<file path="src/rtl/ndp_core_sequencer.sv">
// Job sequencer for NDP_core: clears the core, streams A/B operand words from memory, captures the result.
// Optional WAIT-state watchdog enabled by defining NDP_SEQ_TIMEOUT_EN.
//
// state | meaning
// IDLE  | no job; waits for start
// CLR   | one-cycle core_reset pulse
// LOAD  | issues N_WORDS memory reads back to back
// WAIT  | waits for core_calc_done_flag (watchdog optional)
// DONE  | one-cycle done pulse
module ndp_core_sequencer #(
  parameter int WIDTH          = 16,
  parameter int ARR_HEIGHT     = 4,
  parameter int ARR_WIDTH      = 4,
  parameter int SYS_HEIGHT     = 1,
  parameter int SYS_WIDTH      = 1,
  parameter int K_DEPTH        = 3,
  parameter int ADDR_W         = 10,
  parameter int TIMEOUT_CYCLES = 1024
) (
  input  logic                clk,
  input  logic                reset,
  input  logic                start,
  input  logic [ADDR_W-1:0]   a_base,
  input  logic [ADDR_W-1:0]   b_base,
  output logic                busy,
  output logic                done,
  output logic                error,
  output logic [SYS_HEIGHT*ARR_HEIGHT*SYS_WIDTH*ARR_WIDTH*WIDTH-1:0] result,
  output logic                mem_rd_en,
  output logic [ADDR_W-1:0]   mem_rd_addr,
  input  logic [31:0]         mem_rd_data,
  output logic                core_reset,
  output logic                core_data_in_flag,
  output logic [31:0]         core_data_in,
  input  logic                core_calc_done_flag,
  input  logic [SYS_HEIGHT*ARR_HEIGHT*SYS_WIDTH*ARR_WIDTH*WIDTH-1:0] core_out_c
);

  localparam int AW      = SYS_HEIGHT * ARR_HEIGHT * WIDTH / 32;
  localparam int BW      = SYS_WIDTH * ARR_WIDTH * WIDTH / 32;
  localparam int N_WORDS = K_DEPTH * (AW + BW);
  localparam int RES_W   = SYS_HEIGHT * ARR_HEIGHT * SYS_WIDTH * ARR_WIDTH * WIDTH;
  localparam int SUB_MAX = (AW > BW) ? AW : BW;
  localparam int SUB_W   = $clog2(SUB_MAX + 1);
  localparam int CNT_W   = $clog2(N_WORDS + 1);

  if (AW < 1 || BW < 1 || K_DEPTH < 1 || TIMEOUT_CYCLES < 1) begin : g_cfg_check
    $error("ndp_core_sequencer: invalid configuration");
  end

  typedef enum logic [2:0] {
    S_IDLE,
    S_CLR,
    S_LOAD,
    S_WAIT,
    S_DONE
  } state_t;

  state_t              state_q;
  logic [ADDR_W-1:0]   a_ptr_q, a_ptr_d;
  logic [ADDR_W-1:0]   b_ptr_q, b_ptr_d;
  logic [ADDR_W-1:0]   addr_d;
  logic [SUB_W-1:0]    sub_q, sub_d;
  logic                phase_b_q, phase_b_d;
  logic [CNT_W-1:0]    cnt_q;
  logic                done_q;
  logic [RES_W-1:0]    result_q;
  logic                rd_en_q;
  logic [ADDR_W-1:0]   rd_addr_q;
  logic                flag_q;
  logic                core_reset_q;

`ifdef NDP_SEQ_TIMEOUT_EN
  localparam int TMO_W = $clog2(TIMEOUT_CYCLES + 1);
  logic [TMO_W-1:0]    tmo_q;
  logic                error_q;
  assign error = error_q;
`else
  assign error = 1'b0;
`endif

  assign busy              = (state_q != S_IDLE);
  assign done              = done_q;
  assign result            = result_q;
  assign mem_rd_en         = rd_en_q;
  assign mem_rd_addr       = rd_addr_q;
  assign core_reset        = core_reset_q;
  assign core_data_in_flag = flag_q;
  assign core_data_in      = mem_rd_data;

  // A words of all columns are contiguous, as are B words of all rows, so one
  // running pointer per operand plus a sub-index for the A/B interleave suffices.
  always_comb begin
    a_ptr_d   = a_ptr_q;
    b_ptr_d   = b_ptr_q;
    addr_d    = rd_addr_q;
    phase_b_d = phase_b_q;
    sub_d     = sub_q + SUB_W'(1);
    if (!phase_b_q) begin
      if (sub_q == SUB_W'(AW - 1)) begin
        phase_b_d = 1'b1;
        sub_d     = '0;
        addr_d    = b_ptr_q;
        b_ptr_d   = b_ptr_q + ADDR_W'(1);
      end else begin
        addr_d    = a_ptr_q;
        a_ptr_d   = a_ptr_q + ADDR_W'(1);
      end
    end else begin
      if (sub_q == SUB_W'(BW - 1)) begin
        phase_b_d = 1'b0;
        sub_d     = '0;
        addr_d    = a_ptr_q;
        a_ptr_d   = a_ptr_q + ADDR_W'(1);
      end else begin
        addr_d    = b_ptr_q;
        b_ptr_d   = b_ptr_q + ADDR_W'(1);
      end
    end
  end

  always_ff @(posedge clk or posedge reset) begin
    if (reset) begin
      state_q      <= S_IDLE;
      a_ptr_q      <= '0;
      b_ptr_q      <= '0;
      sub_q        <= '0;
      phase_b_q    <= 1'b0;
      cnt_q        <= '0;
      done_q       <= 1'b0;
      result_q     <= '0;
      rd_en_q      <= 1'b0;
      rd_addr_q    <= '0;
      flag_q       <= 1'b0;
      core_reset_q <= 1'b1;
`ifdef NDP_SEQ_TIMEOUT_EN
      tmo_q        <= '0;
      error_q      <= 1'b0;
`endif
    end else begin
      done_q       <= 1'b0;
      core_reset_q <= 1'b0;
      flag_q       <= rd_en_q;
      case (state_q)
        S_IDLE: begin
          if (start) begin
            a_ptr_q      <= a_base;
            b_ptr_q      <= b_base;
            core_reset_q <= 1'b1;
            state_q      <= S_CLR;
`ifdef NDP_SEQ_TIMEOUT_EN
            error_q      <= 1'b0;
`endif
          end
        end
        S_CLR: begin
          rd_en_q   <= 1'b1;
          rd_addr_q <= a_ptr_q;
          a_ptr_q   <= a_ptr_q + ADDR_W'(1);
          sub_q     <= '0;
          phase_b_q <= 1'b0;
          cnt_q     <= '0;
          state_q   <= S_LOAD;
        end
        S_LOAD: begin
          if (cnt_q == CNT_W'(N_WORDS - 1)) begin
            rd_en_q <= 1'b0;
            state_q <= S_WAIT;
`ifdef NDP_SEQ_TIMEOUT_EN
            tmo_q   <= TMO_W'(TIMEOUT_CYCLES - 1);
`endif
          end else begin
            cnt_q     <= cnt_q + CNT_W'(1);
            rd_addr_q <= addr_d;
            a_ptr_q   <= a_ptr_d;
            b_ptr_q   <= b_ptr_d;
            sub_q     <= sub_d;
            phase_b_q <= phase_b_d;
          end
        end
        S_WAIT: begin
          // the core may flag completion while the stream tail is still in flight
          if (core_calc_done_flag && !flag_q) begin
            result_q <= core_out_c;
            done_q   <= 1'b1;
            state_q  <= S_DONE;
          end
`ifdef NDP_SEQ_TIMEOUT_EN
          else if (tmo_q == '0) begin
            error_q <= 1'b1;
            state_q <= S_IDLE;
          end else begin
            tmo_q <= tmo_q - TMO_W'(1);
          end
`endif
        end
        S_DONE: begin
          state_q <= S_IDLE;
        end
        default: begin
          state_q <= S_IDLE;
        end
      endcase
    end
  end

endmodule

</file>
<file path="config.mk">
export PLATFORM = asap7
export DESIGN_NAME = ndp_core_sequencer
export DESIGN_NICKNAME = d
export VERILOG_FILES = /design/src/rtl/ndp_core_sequencer.sv
export SDC_FILE = /design/constraint.sdc
export NUM_CORES = 1
export LEC_CHECK = 0
export ABC_CLOCK_PERIOD_IN_PS = 2640
export BUFFER_PORTS_ARGS = -buffer_cell BUFx2_ASAP7_75t_R
export CAP_MARGIN = 20
export CELL_PAD_IN_SITES_DETAIL_PLACEMENT = 1
export CELL_PAD_IN_SITES_GLOBAL_PLACEMENT = 1
export CORE_ASPECT_RATIO = 1.4
export CORE_UTILIZATION = 39
export CORNER = WC
export DETAILED_ROUTE_END_ITERATION = 8
export GPL_ROUTABILITY_DRIVEN = 0
export GPL_TIMING_DRIVEN = 1
export PLACE_DENSITY = 0.82
export SETUP_SLACK_MARGIN = 5.0
export SLEW_MARGIN = 20
export SYNTH_ARGS = -nofsm -noshare
export SYNTH_HDL_FRONTEND = slang
export SYNTH_SLANG_ARGS = --single-unit
</file>
<file path="constraint.sdc">
# times in ps, capacitances in fF
create_clock -name clk -period 2640 [get_ports clk]
set_input_delay 264 -clock clk [delete_from_list [all_inputs] [get_ports clk]]
set_output_delay 264 -clock clk [all_outputs]
set_load 2 [all_outputs]
</file>
==> results of run 1 <==
-- power by group --
part | switching, mW | leakage, nW | total, mW | internal (mW)
clock | 0.0353 | 129 | 0.0722 | 0.0367
combinational | 0.140 | 1680 | 0.273 | 0.131
sequential | 0.0225 | 758 | 0.215 | 0.192
total | 0.198 | 2570 | 0.560 | 0.359
-- flip-flops by register name, indices dropped and copies added, names as in the netlist --
register and flops:
sub_q 2, result 256, mem_rd_addr 10, core_data_in_flag 1, state_q 3, core_reset 1, phase_b_q 1, b_ptr_q 10
done 1, a_ptr_q 10, cnt_q 4, mem_rd_en 1
-- path summary, 6_finish.rpt --
kind | start | to | slack (ps) | depth (start not counted)
setup / recovery | core_calc_done_flag | result[110] | 1802 | 10
hold / removal | sub_q[1] | sub_q[1] | 80 | 1
setup reg to reg | state_q[2] | result[110] | 1834 | 9
hold reg to reg | sub_q[1] | sub_q[1] | 80 | 1
max in group asynchronous | reset | result[110] | 2027 | 5
min in group asynchronous | reset | result[173] | 176 | 2
-- stage by stage --
step                instance area [um2]  hold WS, ps
floorplan                         216.7        78.04
global placement                  255.4        80.44
detailed placement                255.4        81.60
CTS                               261.5        81.39
global route                      263.4        84.57
finish                            263.4        80.34
-- layout make-up --
type / instances / area, um2
clock inverters: 2 / 0.2333
tie cells: 301 / 13.17
flip-flops and latches: 300 / 113.7
fillers: 3596 / 251.9
well taps: 198 / 5.774
repair buffers: 570 / 43.42
multi-input cells: 686 / 68.06
inverters: 299 / 13.17
clock buffers: 23 / 5.890
-- per-layer routing --
metal,global-route usage,vias up,wire length [um]
M7,0,-,4
M6,0.003101,8,18
M5,0.04994,30,465
M4,0.08185,335,1030
M3,0.2086,1186,2550
M2,0.2138,8271,1796
M1,-,5510,-
-- Yosys cell counts --
library cell               n
NAND3x1_ASAP7_75t_R        1
BUFx2_ASAP7_75t_R        101
TIELOx1_ASAP7_75t_R        1
BUFx4_ASAP7_75t_R          1
BUFx3_ASAP7_75t_R          7
NAND2x1_ASAP7_75t_R        9
DFFASRHQNx1_ASAP7_75t_R  300
OR4x1_ASAP7_75t_R          4
NAND2x2_ASAP7_75t_R        2
AOI21x1_ASAP7_75t_R       10
OAI21x1_ASAP7_75t_R       11
AND2x2_ASAP7_75t_R         8
AOI211x1_ASAP7_75t_R      11
OA21x2_ASAP7_75t_R       261
AND4x1_ASAP7_75t_R        13
XOR2x2_ASAP7_75t_R         2
AO21x1_ASAP7_75t_R        14
OR4x2_ASAP7_75t_R          3
AO21x2_ASAP7_75t_R         1
OAI22x1_ASAP7_75t_R       16
BUFx6f_ASAP7_75t_R         4
TIEHIx1_ASAP7_75t_R        1
NOR2x1_ASAP7_75t_R         8
OR3x1_ASAP7_75t_R         11
OR2x2_ASAP7_75t_R        259
INVx1_ASAP7_75t_R        299
AND3x1_ASAP7_75t_R        16
NOR3x1_ASAP7_75t_R         1
OR5x1_ASAP7_75t_R          1
OA22x2_ASAP7_75t_R         2
AOI22x1_ASAP7_75t_R        6
AO22x1_ASAP7_75t_R         1
OA211x2_ASAP7_75t_R       15
-- cell families after synthesis --
kind of cell    count (synthesis)  share of synthesized area
compound gates                348                     0.1852
simple gates                  336                     0.1474
xor+xnor                        2                   0.001575
flops                         300                     0.5585
buf+inv                       412                     0.1068
other cells                     2                  0.0004296
-- worst max-delay path: cells and delay by family --
kind	cells	cell delay, ps
buffers and inverters	6	449
AND/OR/NAND/NOR	3	124
AO/OA/AOI/OAI	1	31
==> results.txt, run 1 <==
----------------------------------------------------
[CTS]
  Clock Sinks ... 300
  Clock tree root driver cell ... BUFx8_ASAP7_75t_R
  Insertion delay to the later sink of the worst-skew pair ... 126 ps
  H-tree levels ... 1
  Number of clock buffers inserted by TritonCTS ... 17
  Post-CTS setup buffer count ... 0
  Max clock buf depth ... 3
  CTS Hold Buffers Added ... 0
  Clock tree from TritonCTS ... built
  Post-CTS resize count ... 0
  Clock-pin slew on the worst setup and hold paths ... 24 ps

[Global routing]
  Global route total overflow ... 0
  Largest net degree at the start of global routing ... 113
  Wire length of the first global-routing pass ... 8.647 mm
  Overall routing resource usage ... 0.1114
  Via count of the first global-routing pass ... 15,069

[Die]
  Number of rows in the core area ... 99
  Number of top-level pins ... 616
  Die Span X ... 21.31 um
  Die ar. ... 618.7 um2
  Effective utilization at floorplan ... 0.3951
  Core area ... 515.3 um2
  Vertical extent of the die ... 29.03 um

[Pwr]
  Leak Pwr ... 2571 nW
  Power density normalized to cell area ... 2125 nW/um2
  Total power ... 559.8 uW
  Worst supply voltage drop on vdd ... 674.0 uV

[Placement]
  Placed wire-length estimate ... 4.582 mm
  Number of placed instances, taps included ... 2,348
  Count of input and output buffers ... 550
  Worst slack, placed ... 1680 ps

[Routing]
  Wirelength, routed ... 5.866 mm
  Starting DRT DRC Count ... 357
  Number of optimization iterations in the first detailed-route pass ... 4
  Via count ... 15,340
  Antenna viol nets, final ... 0
  Vias per cell ... 6.448
  DRC violations left ... 0
  Average routed wire per standard cell ... 2.466 um

[Synth]
  Count of warnings emitted by yosys ... 1
  Average cell area after synthesis ... 0.1454 um2
  Area fraction of the dominant cell type after synthesis ... 0.5585
  Synth Register Bits ... 300
  Cell variety after synth ... 33
  Top post-synthesis cells by area ... DFFASRHQNx1_ASAP7_75t_R (56%), OA21x2_ASAP7_75t_R (13%), OR2x2_ASAP7_75t_R (11%), INVx1_ASAP7_75t_R (6.4%), BUFx2_ASAP7_75t_R (3.6%)
  Post-synth design cell area ... 203.6 um2
  Cell count after synthesis ... 1,400
  Post-synthesis cell type with the largest combined area ... DFFASRHQNx1_ASAP7_75t_R
  Sequential cell area fraction in the yosys report ... 0.5585

[Finish]
  Net count, final ... 2,487
  Most frequent standard cell in the layout excluding fill and tap cells ... BUFx2_ASAP7_75t_R
  Top library cells by usage in the layout, fill and taps aside ... BUFx2_ASAP7_75t_R (558), DFFASRHQNx1_ASAP7_75t_R (300), TIEHIx1_ASAP7_75t_R (300), INVx1_ASAP7_75t_R (297), OA21x2_ASAP7_75t_R (261)
  Non-filler cells, final ... 2,379
  # diodes ... 0
  Share of the core filled with cells in the final layout ... 0.5112
  Share of final-layout standard cells stronger than drive strength 1 ... 0.5273
  Post-synthesis to final-layout area growth ... 29.38%

[Timing]
  Final Hold Vio Count ... 0
  Share of the cycle needed by the critical path after routing ... 0.3174
  Final Slew Violations ... 0
  Max-slew headroom at the worst pin ... 0.2411
  Setup-violating endpoint count in the final report ... 0
  Unrepaired setup endpoints after global routing ... false
  Post-layout worst setup margin ... 1802 ps
  Fin Clk Skew ... 12.63 ps
  Time the worst path needs with I/O delays and setup ... 838.0 ps
  Maximum frequency from static timing analysis ... 1193 MHz
  Post-route setup TNS ... 0 ps
  Slew @ Worst Pin ... 242.8 ps

[Worst hold path]
  Worst min-delay path category ... reg -> reg

[Setup path]
  Critical path startpoint category ... primary input
  Critical-path top delay cell ... BUFx3_ASAP7_75t_R
  Max Fanout on Critical Path ... 91
  Classification of the worst setup path ... in -> reg
  Signal arrival time at the worst endpoint ... 927 ps
  Critical path endpoint category ... register
  Slowest cell delay on critical path ... 135 ps
  Endpoint required time on the critical path ... 2729 ps
  Worst path cell trace ... BUFx2, NAND2x1, OR4x1, BUFx5, BUFx3, BUFx5, BUFx16f, BUFx16f, OR2x2, OA21x2

[Status]
  Result of the run ... completed

[Run]
  # Max-Cap Violations ... 0

----------------------------------------------------
(Power assumes the default switching activity.)
==> run 2, diff against run 1 <==
Settings changed: ABC_CLOCK_PERIOD_IN_PS 2640 to 670, CORE_UTILIZATION 39 to 35, PLACE_DENSITY 0.82 to 0.78.
Clock period 2640 ps to 670 ps, I/O delays scaled along.
==> run 2 against run 1 <==
  * First-iteration DRC count decreased by 3.4%
  * Flip-flop and latch count unchanged
  * Clock power increased to 4.4 times the previous value
  * Largest power group unchanged
  * Critical endpoint is now b_ptr_q[0]
  * Clock-buffer cell count increased by 1
  * Register-to-register slack got worse by 1700 ps
  * Setup slack got worse by 1700 ps
==> results.txt, run 2 (synthesis results as in run 1) <==
----------------------------------------------------
[Setup path]
  Max Fanout on Critical Path ... 12 (was 91)
  Cell family contributing the most delay on the critical path ... flip-flops (was buffers and inverters)
  Worst path cell trace ... INVx1, AND3x1, BUFx2, AO21x2, NAND2x2, OA211x2 (was BUFx2, NAND2x1, OR4x1, BUFx5, BUFx3, BUFx5, BUFx16f, BUFx16f, OR2x2, OA21x2)
  Signal arrival time at the worst endpoint ... 619 ps (was 927 ps)
  Worst setup startpoint ... state_q[1] (was core_calc_done_flag)
  Critical path endpoint category ... register (unchanged)
  Reg2reg start ... state_q[1] (was state_q[2])
  Critical path startpoint category ... register (was primary input)
  Endpoint required time on the critical path ... 762 ps (was 2729 ps)
  CP bufs+invs ... 2 (was 6)
  Slowest cell delay on critical path ... 138 ps (was 135 ps)
  Critical-path top delay cell ... DFFASRHQNx1_ASAP7_75t_R (was BUFx3_ASAP7_75t_R)
  Classification of the worst setup path ... reg -> reg (was in -> reg)

[Finish]
  Non-filler cells, final ... 2,696 (was 2,379)
  Number of fillers in the final layout ... 4,000 (was 3,596)
  Non-Filler Cell Area, Final ... 287.0 um2 (was 263.4 um2)
  # diodes ... 0 (unchanged)
  Top library cells by usage in the layout, fill and taps aside ... BUFx2_ASAP7_75t_R (851), DFFASRHQNx1_ASAP7_75t_R (300), TIEHIx1_ASAP7_75t_R (300), INVx1_ASAP7_75t_R (297), OA21x2_ASAP7_75t_R (261) (was BUFx2_ASAP7_75t_R (558), DFFASRHQNx1_ASAP7_75t_R (300), TIEHIx1_ASAP7_75t_R (300), INVx1_ASAP7_75t_R (297), OA21x2_ASAP7_75t_R (261))
  Most frequent standard cell in the layout excluding fill and tap cells ... BUFx2_ASAP7_75t_R (unchanged)
  Flip-flop count of the largest register after layout ... 256 (unchanged)
  Share of final-layout standard cells stronger than drive strength 1 ... 0.5853 (was 0.5273)
  Net count, final ... 2,787 (was 2,487)
  Post-synthesis to final-layout area growth ... 40.97% (was 29.38%)
  Share of the core filled with cells in the final layout ... 0.4973 (was 0.5112)

[Die]
  Effective utilization at floorplan ... 0.3528 (was 0.3951)
  Die Span X ... 22.38 um (was 21.31 um)
  Die ar. ... 683.6 um2 (was 618.7 um2)
  Vertical extent of the die ... 30.54 um (was 29.03 um)
  Number of top-level pins ... 616 (unchanged)
  Number of rows in the core area ... 105 (was 99)
  Core area ... 577.1 um2 (was 515.3 um2)

[Worst hold path]
  Worst min-delay path category ... in -> reg (was reg -> reg)
  Critical hold path startpoint ... core_out_c[1] (was sub_q[1])

[CTS]
  Max clock buf depth ... 3 (unchanged)
  Clock tree root driver cell ... BUFx8_ASAP7_75t_R (unchanged)
  Post-CTS resize count ... 0 (unchanged)
  Clock-pin slew on the worst setup and hold paths ... 23 ps (was 24 ps)
  H-tree levels ... 1 (unchanged)
  Number of clock buffers inserted by TritonCTS ... 18 (was 17)
  Clock Sinks ... 300 (unchanged)
  Clock tree from TritonCTS ... built (unchanged)
  Insertion delay to the later sink of the worst-skew pair ... 127 ps (was 126 ps)

[Global routing]
  Wire length of the first global-routing pass ... 10.02 mm (was 8.647 mm)
  Global route total overflow ... 0 (unchanged)
  Overall routing resource usage ... 0.1158 (was 0.1114)
  Via count of the first global-routing pass ... 17,077 (was 15,069)
  Largest net degree at the start of global routing ... 142 (was 113)

[Timing]
  Final Slew Violations ... 0 (unchanged)
  Unrepaired setup endpoints after global routing ... false (unchanged)
  Setup-violating endpoint count in the final report ... 0 (unchanged)
  Time the worst path needs with I/O delays and setup ... 527.5 ps
  Max-slew headroom at the worst pin ... 0.2520 (was 0.2411)
  Final Hold Vio Count ... 0 (unchanged)
  Post-route setup TNS ... 0 ps (unchanged)
  Maximum frequency from static timing analysis ... 1896 MHz
  Fin Clk Skew ... 12.21 ps (was 12.63 ps)
  Share of the cycle needed by the critical path after routing ... 0.7873
  Slew @ Worst Pin ... 239.4 ps (was 242.8 ps)

[Placement]
  Number of placed instances, taps included ... 2,371 (was 2,348)
  Count of input and output buffers ... 550 (unchanged)
  Placed inst area ... 256.9 um2 (was 255.4 um2)
  Placed wire-length estimate ... 4.630 mm (was 4.582 mm)

[Status]
  Result of the run ... completed (unchanged)

[Routing]
  Via count ... 17,327 (was 15,340)
  Number of optimization iterations in the first detailed-route pass ... 4 (unchanged)
  DRC violations left ... 0 (unchanged)
  Vias per cell ... 6.427 (was 6.448)
  Starting DRT DRC Count ... 345 (was 357)
  Average routed wire per standard cell ... 2.510 um (was 2.466 um)
  Antenna viol nets, final ... 0 (unchanged)
  Wirelength, routed ... 6.766 mm (was 5.866 mm)

[Run]
  # Max-Cap Violations ... 0 (unchanged)

[Pwr]
  Worst supply voltage drop on vdd ... 2630 uV (was 674.0 uV)
  Total power ... 2.282 mW (was 559.8 uW)
  Power density normalized to cell area ... 7951 nW/um2 (was 2125 nW/um2)
  Leak Pwr ... 2890 nW (was 2571 nW)

----------------------------------------------------
==> run 2: cell types whose count changed in the layout (fill, tap and decap cells not counted), moves of 2 or more <==
cell	delta
BUFx2_ASAP7_75t_R	+293
BUFx6f_ASAP7_75t_R	+4
BUFx3_ASAP7_75t_R	+2
BUFx5_ASAP7_75t_R	-2
BUFx8_ASAP7_75t_R	+2
==> run 2: area by class of cell <==
cell class | instances | area (um2) | share of cell area
Inverter | 299 | 13.30 | 0.04633
Clock inverter | 7 | 0.9040 | 0.003149
Sequential cell | 300 | 113.7 | 0.3962
Clock buffer | 24 | 6.532 | 0.02276
Timing Repair Buffer | 869 | 65.22 | 0.2272
Tie cell | 301 | 13.17 | 0.04587
Multi-Input combinational cell | 686 | 68.06 | 0.2371
Tap cell | 210 | 6.124 | 0.02133
==> run 2: what timing repair did <==
action,CTS,global route
setup buffers,0,0
hold endpoints to repair,347,4
hold buffers,284,4
==> run 2: power by group <==
group	total (mW)	internal, mW	leakage, nW	switching (mW)
clock	0.316	0.165	152	0.151
combinational	1.11	0.532	1980	0.580
sequential	0.853	0.756	758	0.0962
==> run 2: worst min-delay path, delay by kind of cell <==
family / cells / cell delay (ps)
buf+inv: 1 / 26
compound gates: 1 / 25
simple gates: 1 / 35
==> run 2: per-stage QoR <==
stage	worst slack [ps]	hold slack, ps
2_1_floorplan	143.8	73.37
3_3_place_gp	165.3	83.40
3_5_place_dp	153.9	84.13
6_report	142.5	4.552
5_1_grt	126.9	0.8261
4_1_cts	146.5	0.1799
==> run 2: worst paths after layout <==
path                                to  slack, ps  depth (start not counted)
max in group asynchronous  result[187]        440                          4
max reg2reg                 b_ptr_q[0]        143                          6
min                          result[1]          5                          3
min reg2reg                   sub_q[1]         83                          1
min in group asynchronous  result[243]         15                          3
max                         b_ptr_q[0]        143                          6
==> run 2: layer usage <==
metal | routed length (um) | global-route usage
M7 | 0 | 0
M3 | 3244 | 0.2380
M4 | 1151 | 0.07479
M5 | 286 | 0.02897
M6 | 16 | 0.002834
M2 | 2068 | 0.2247
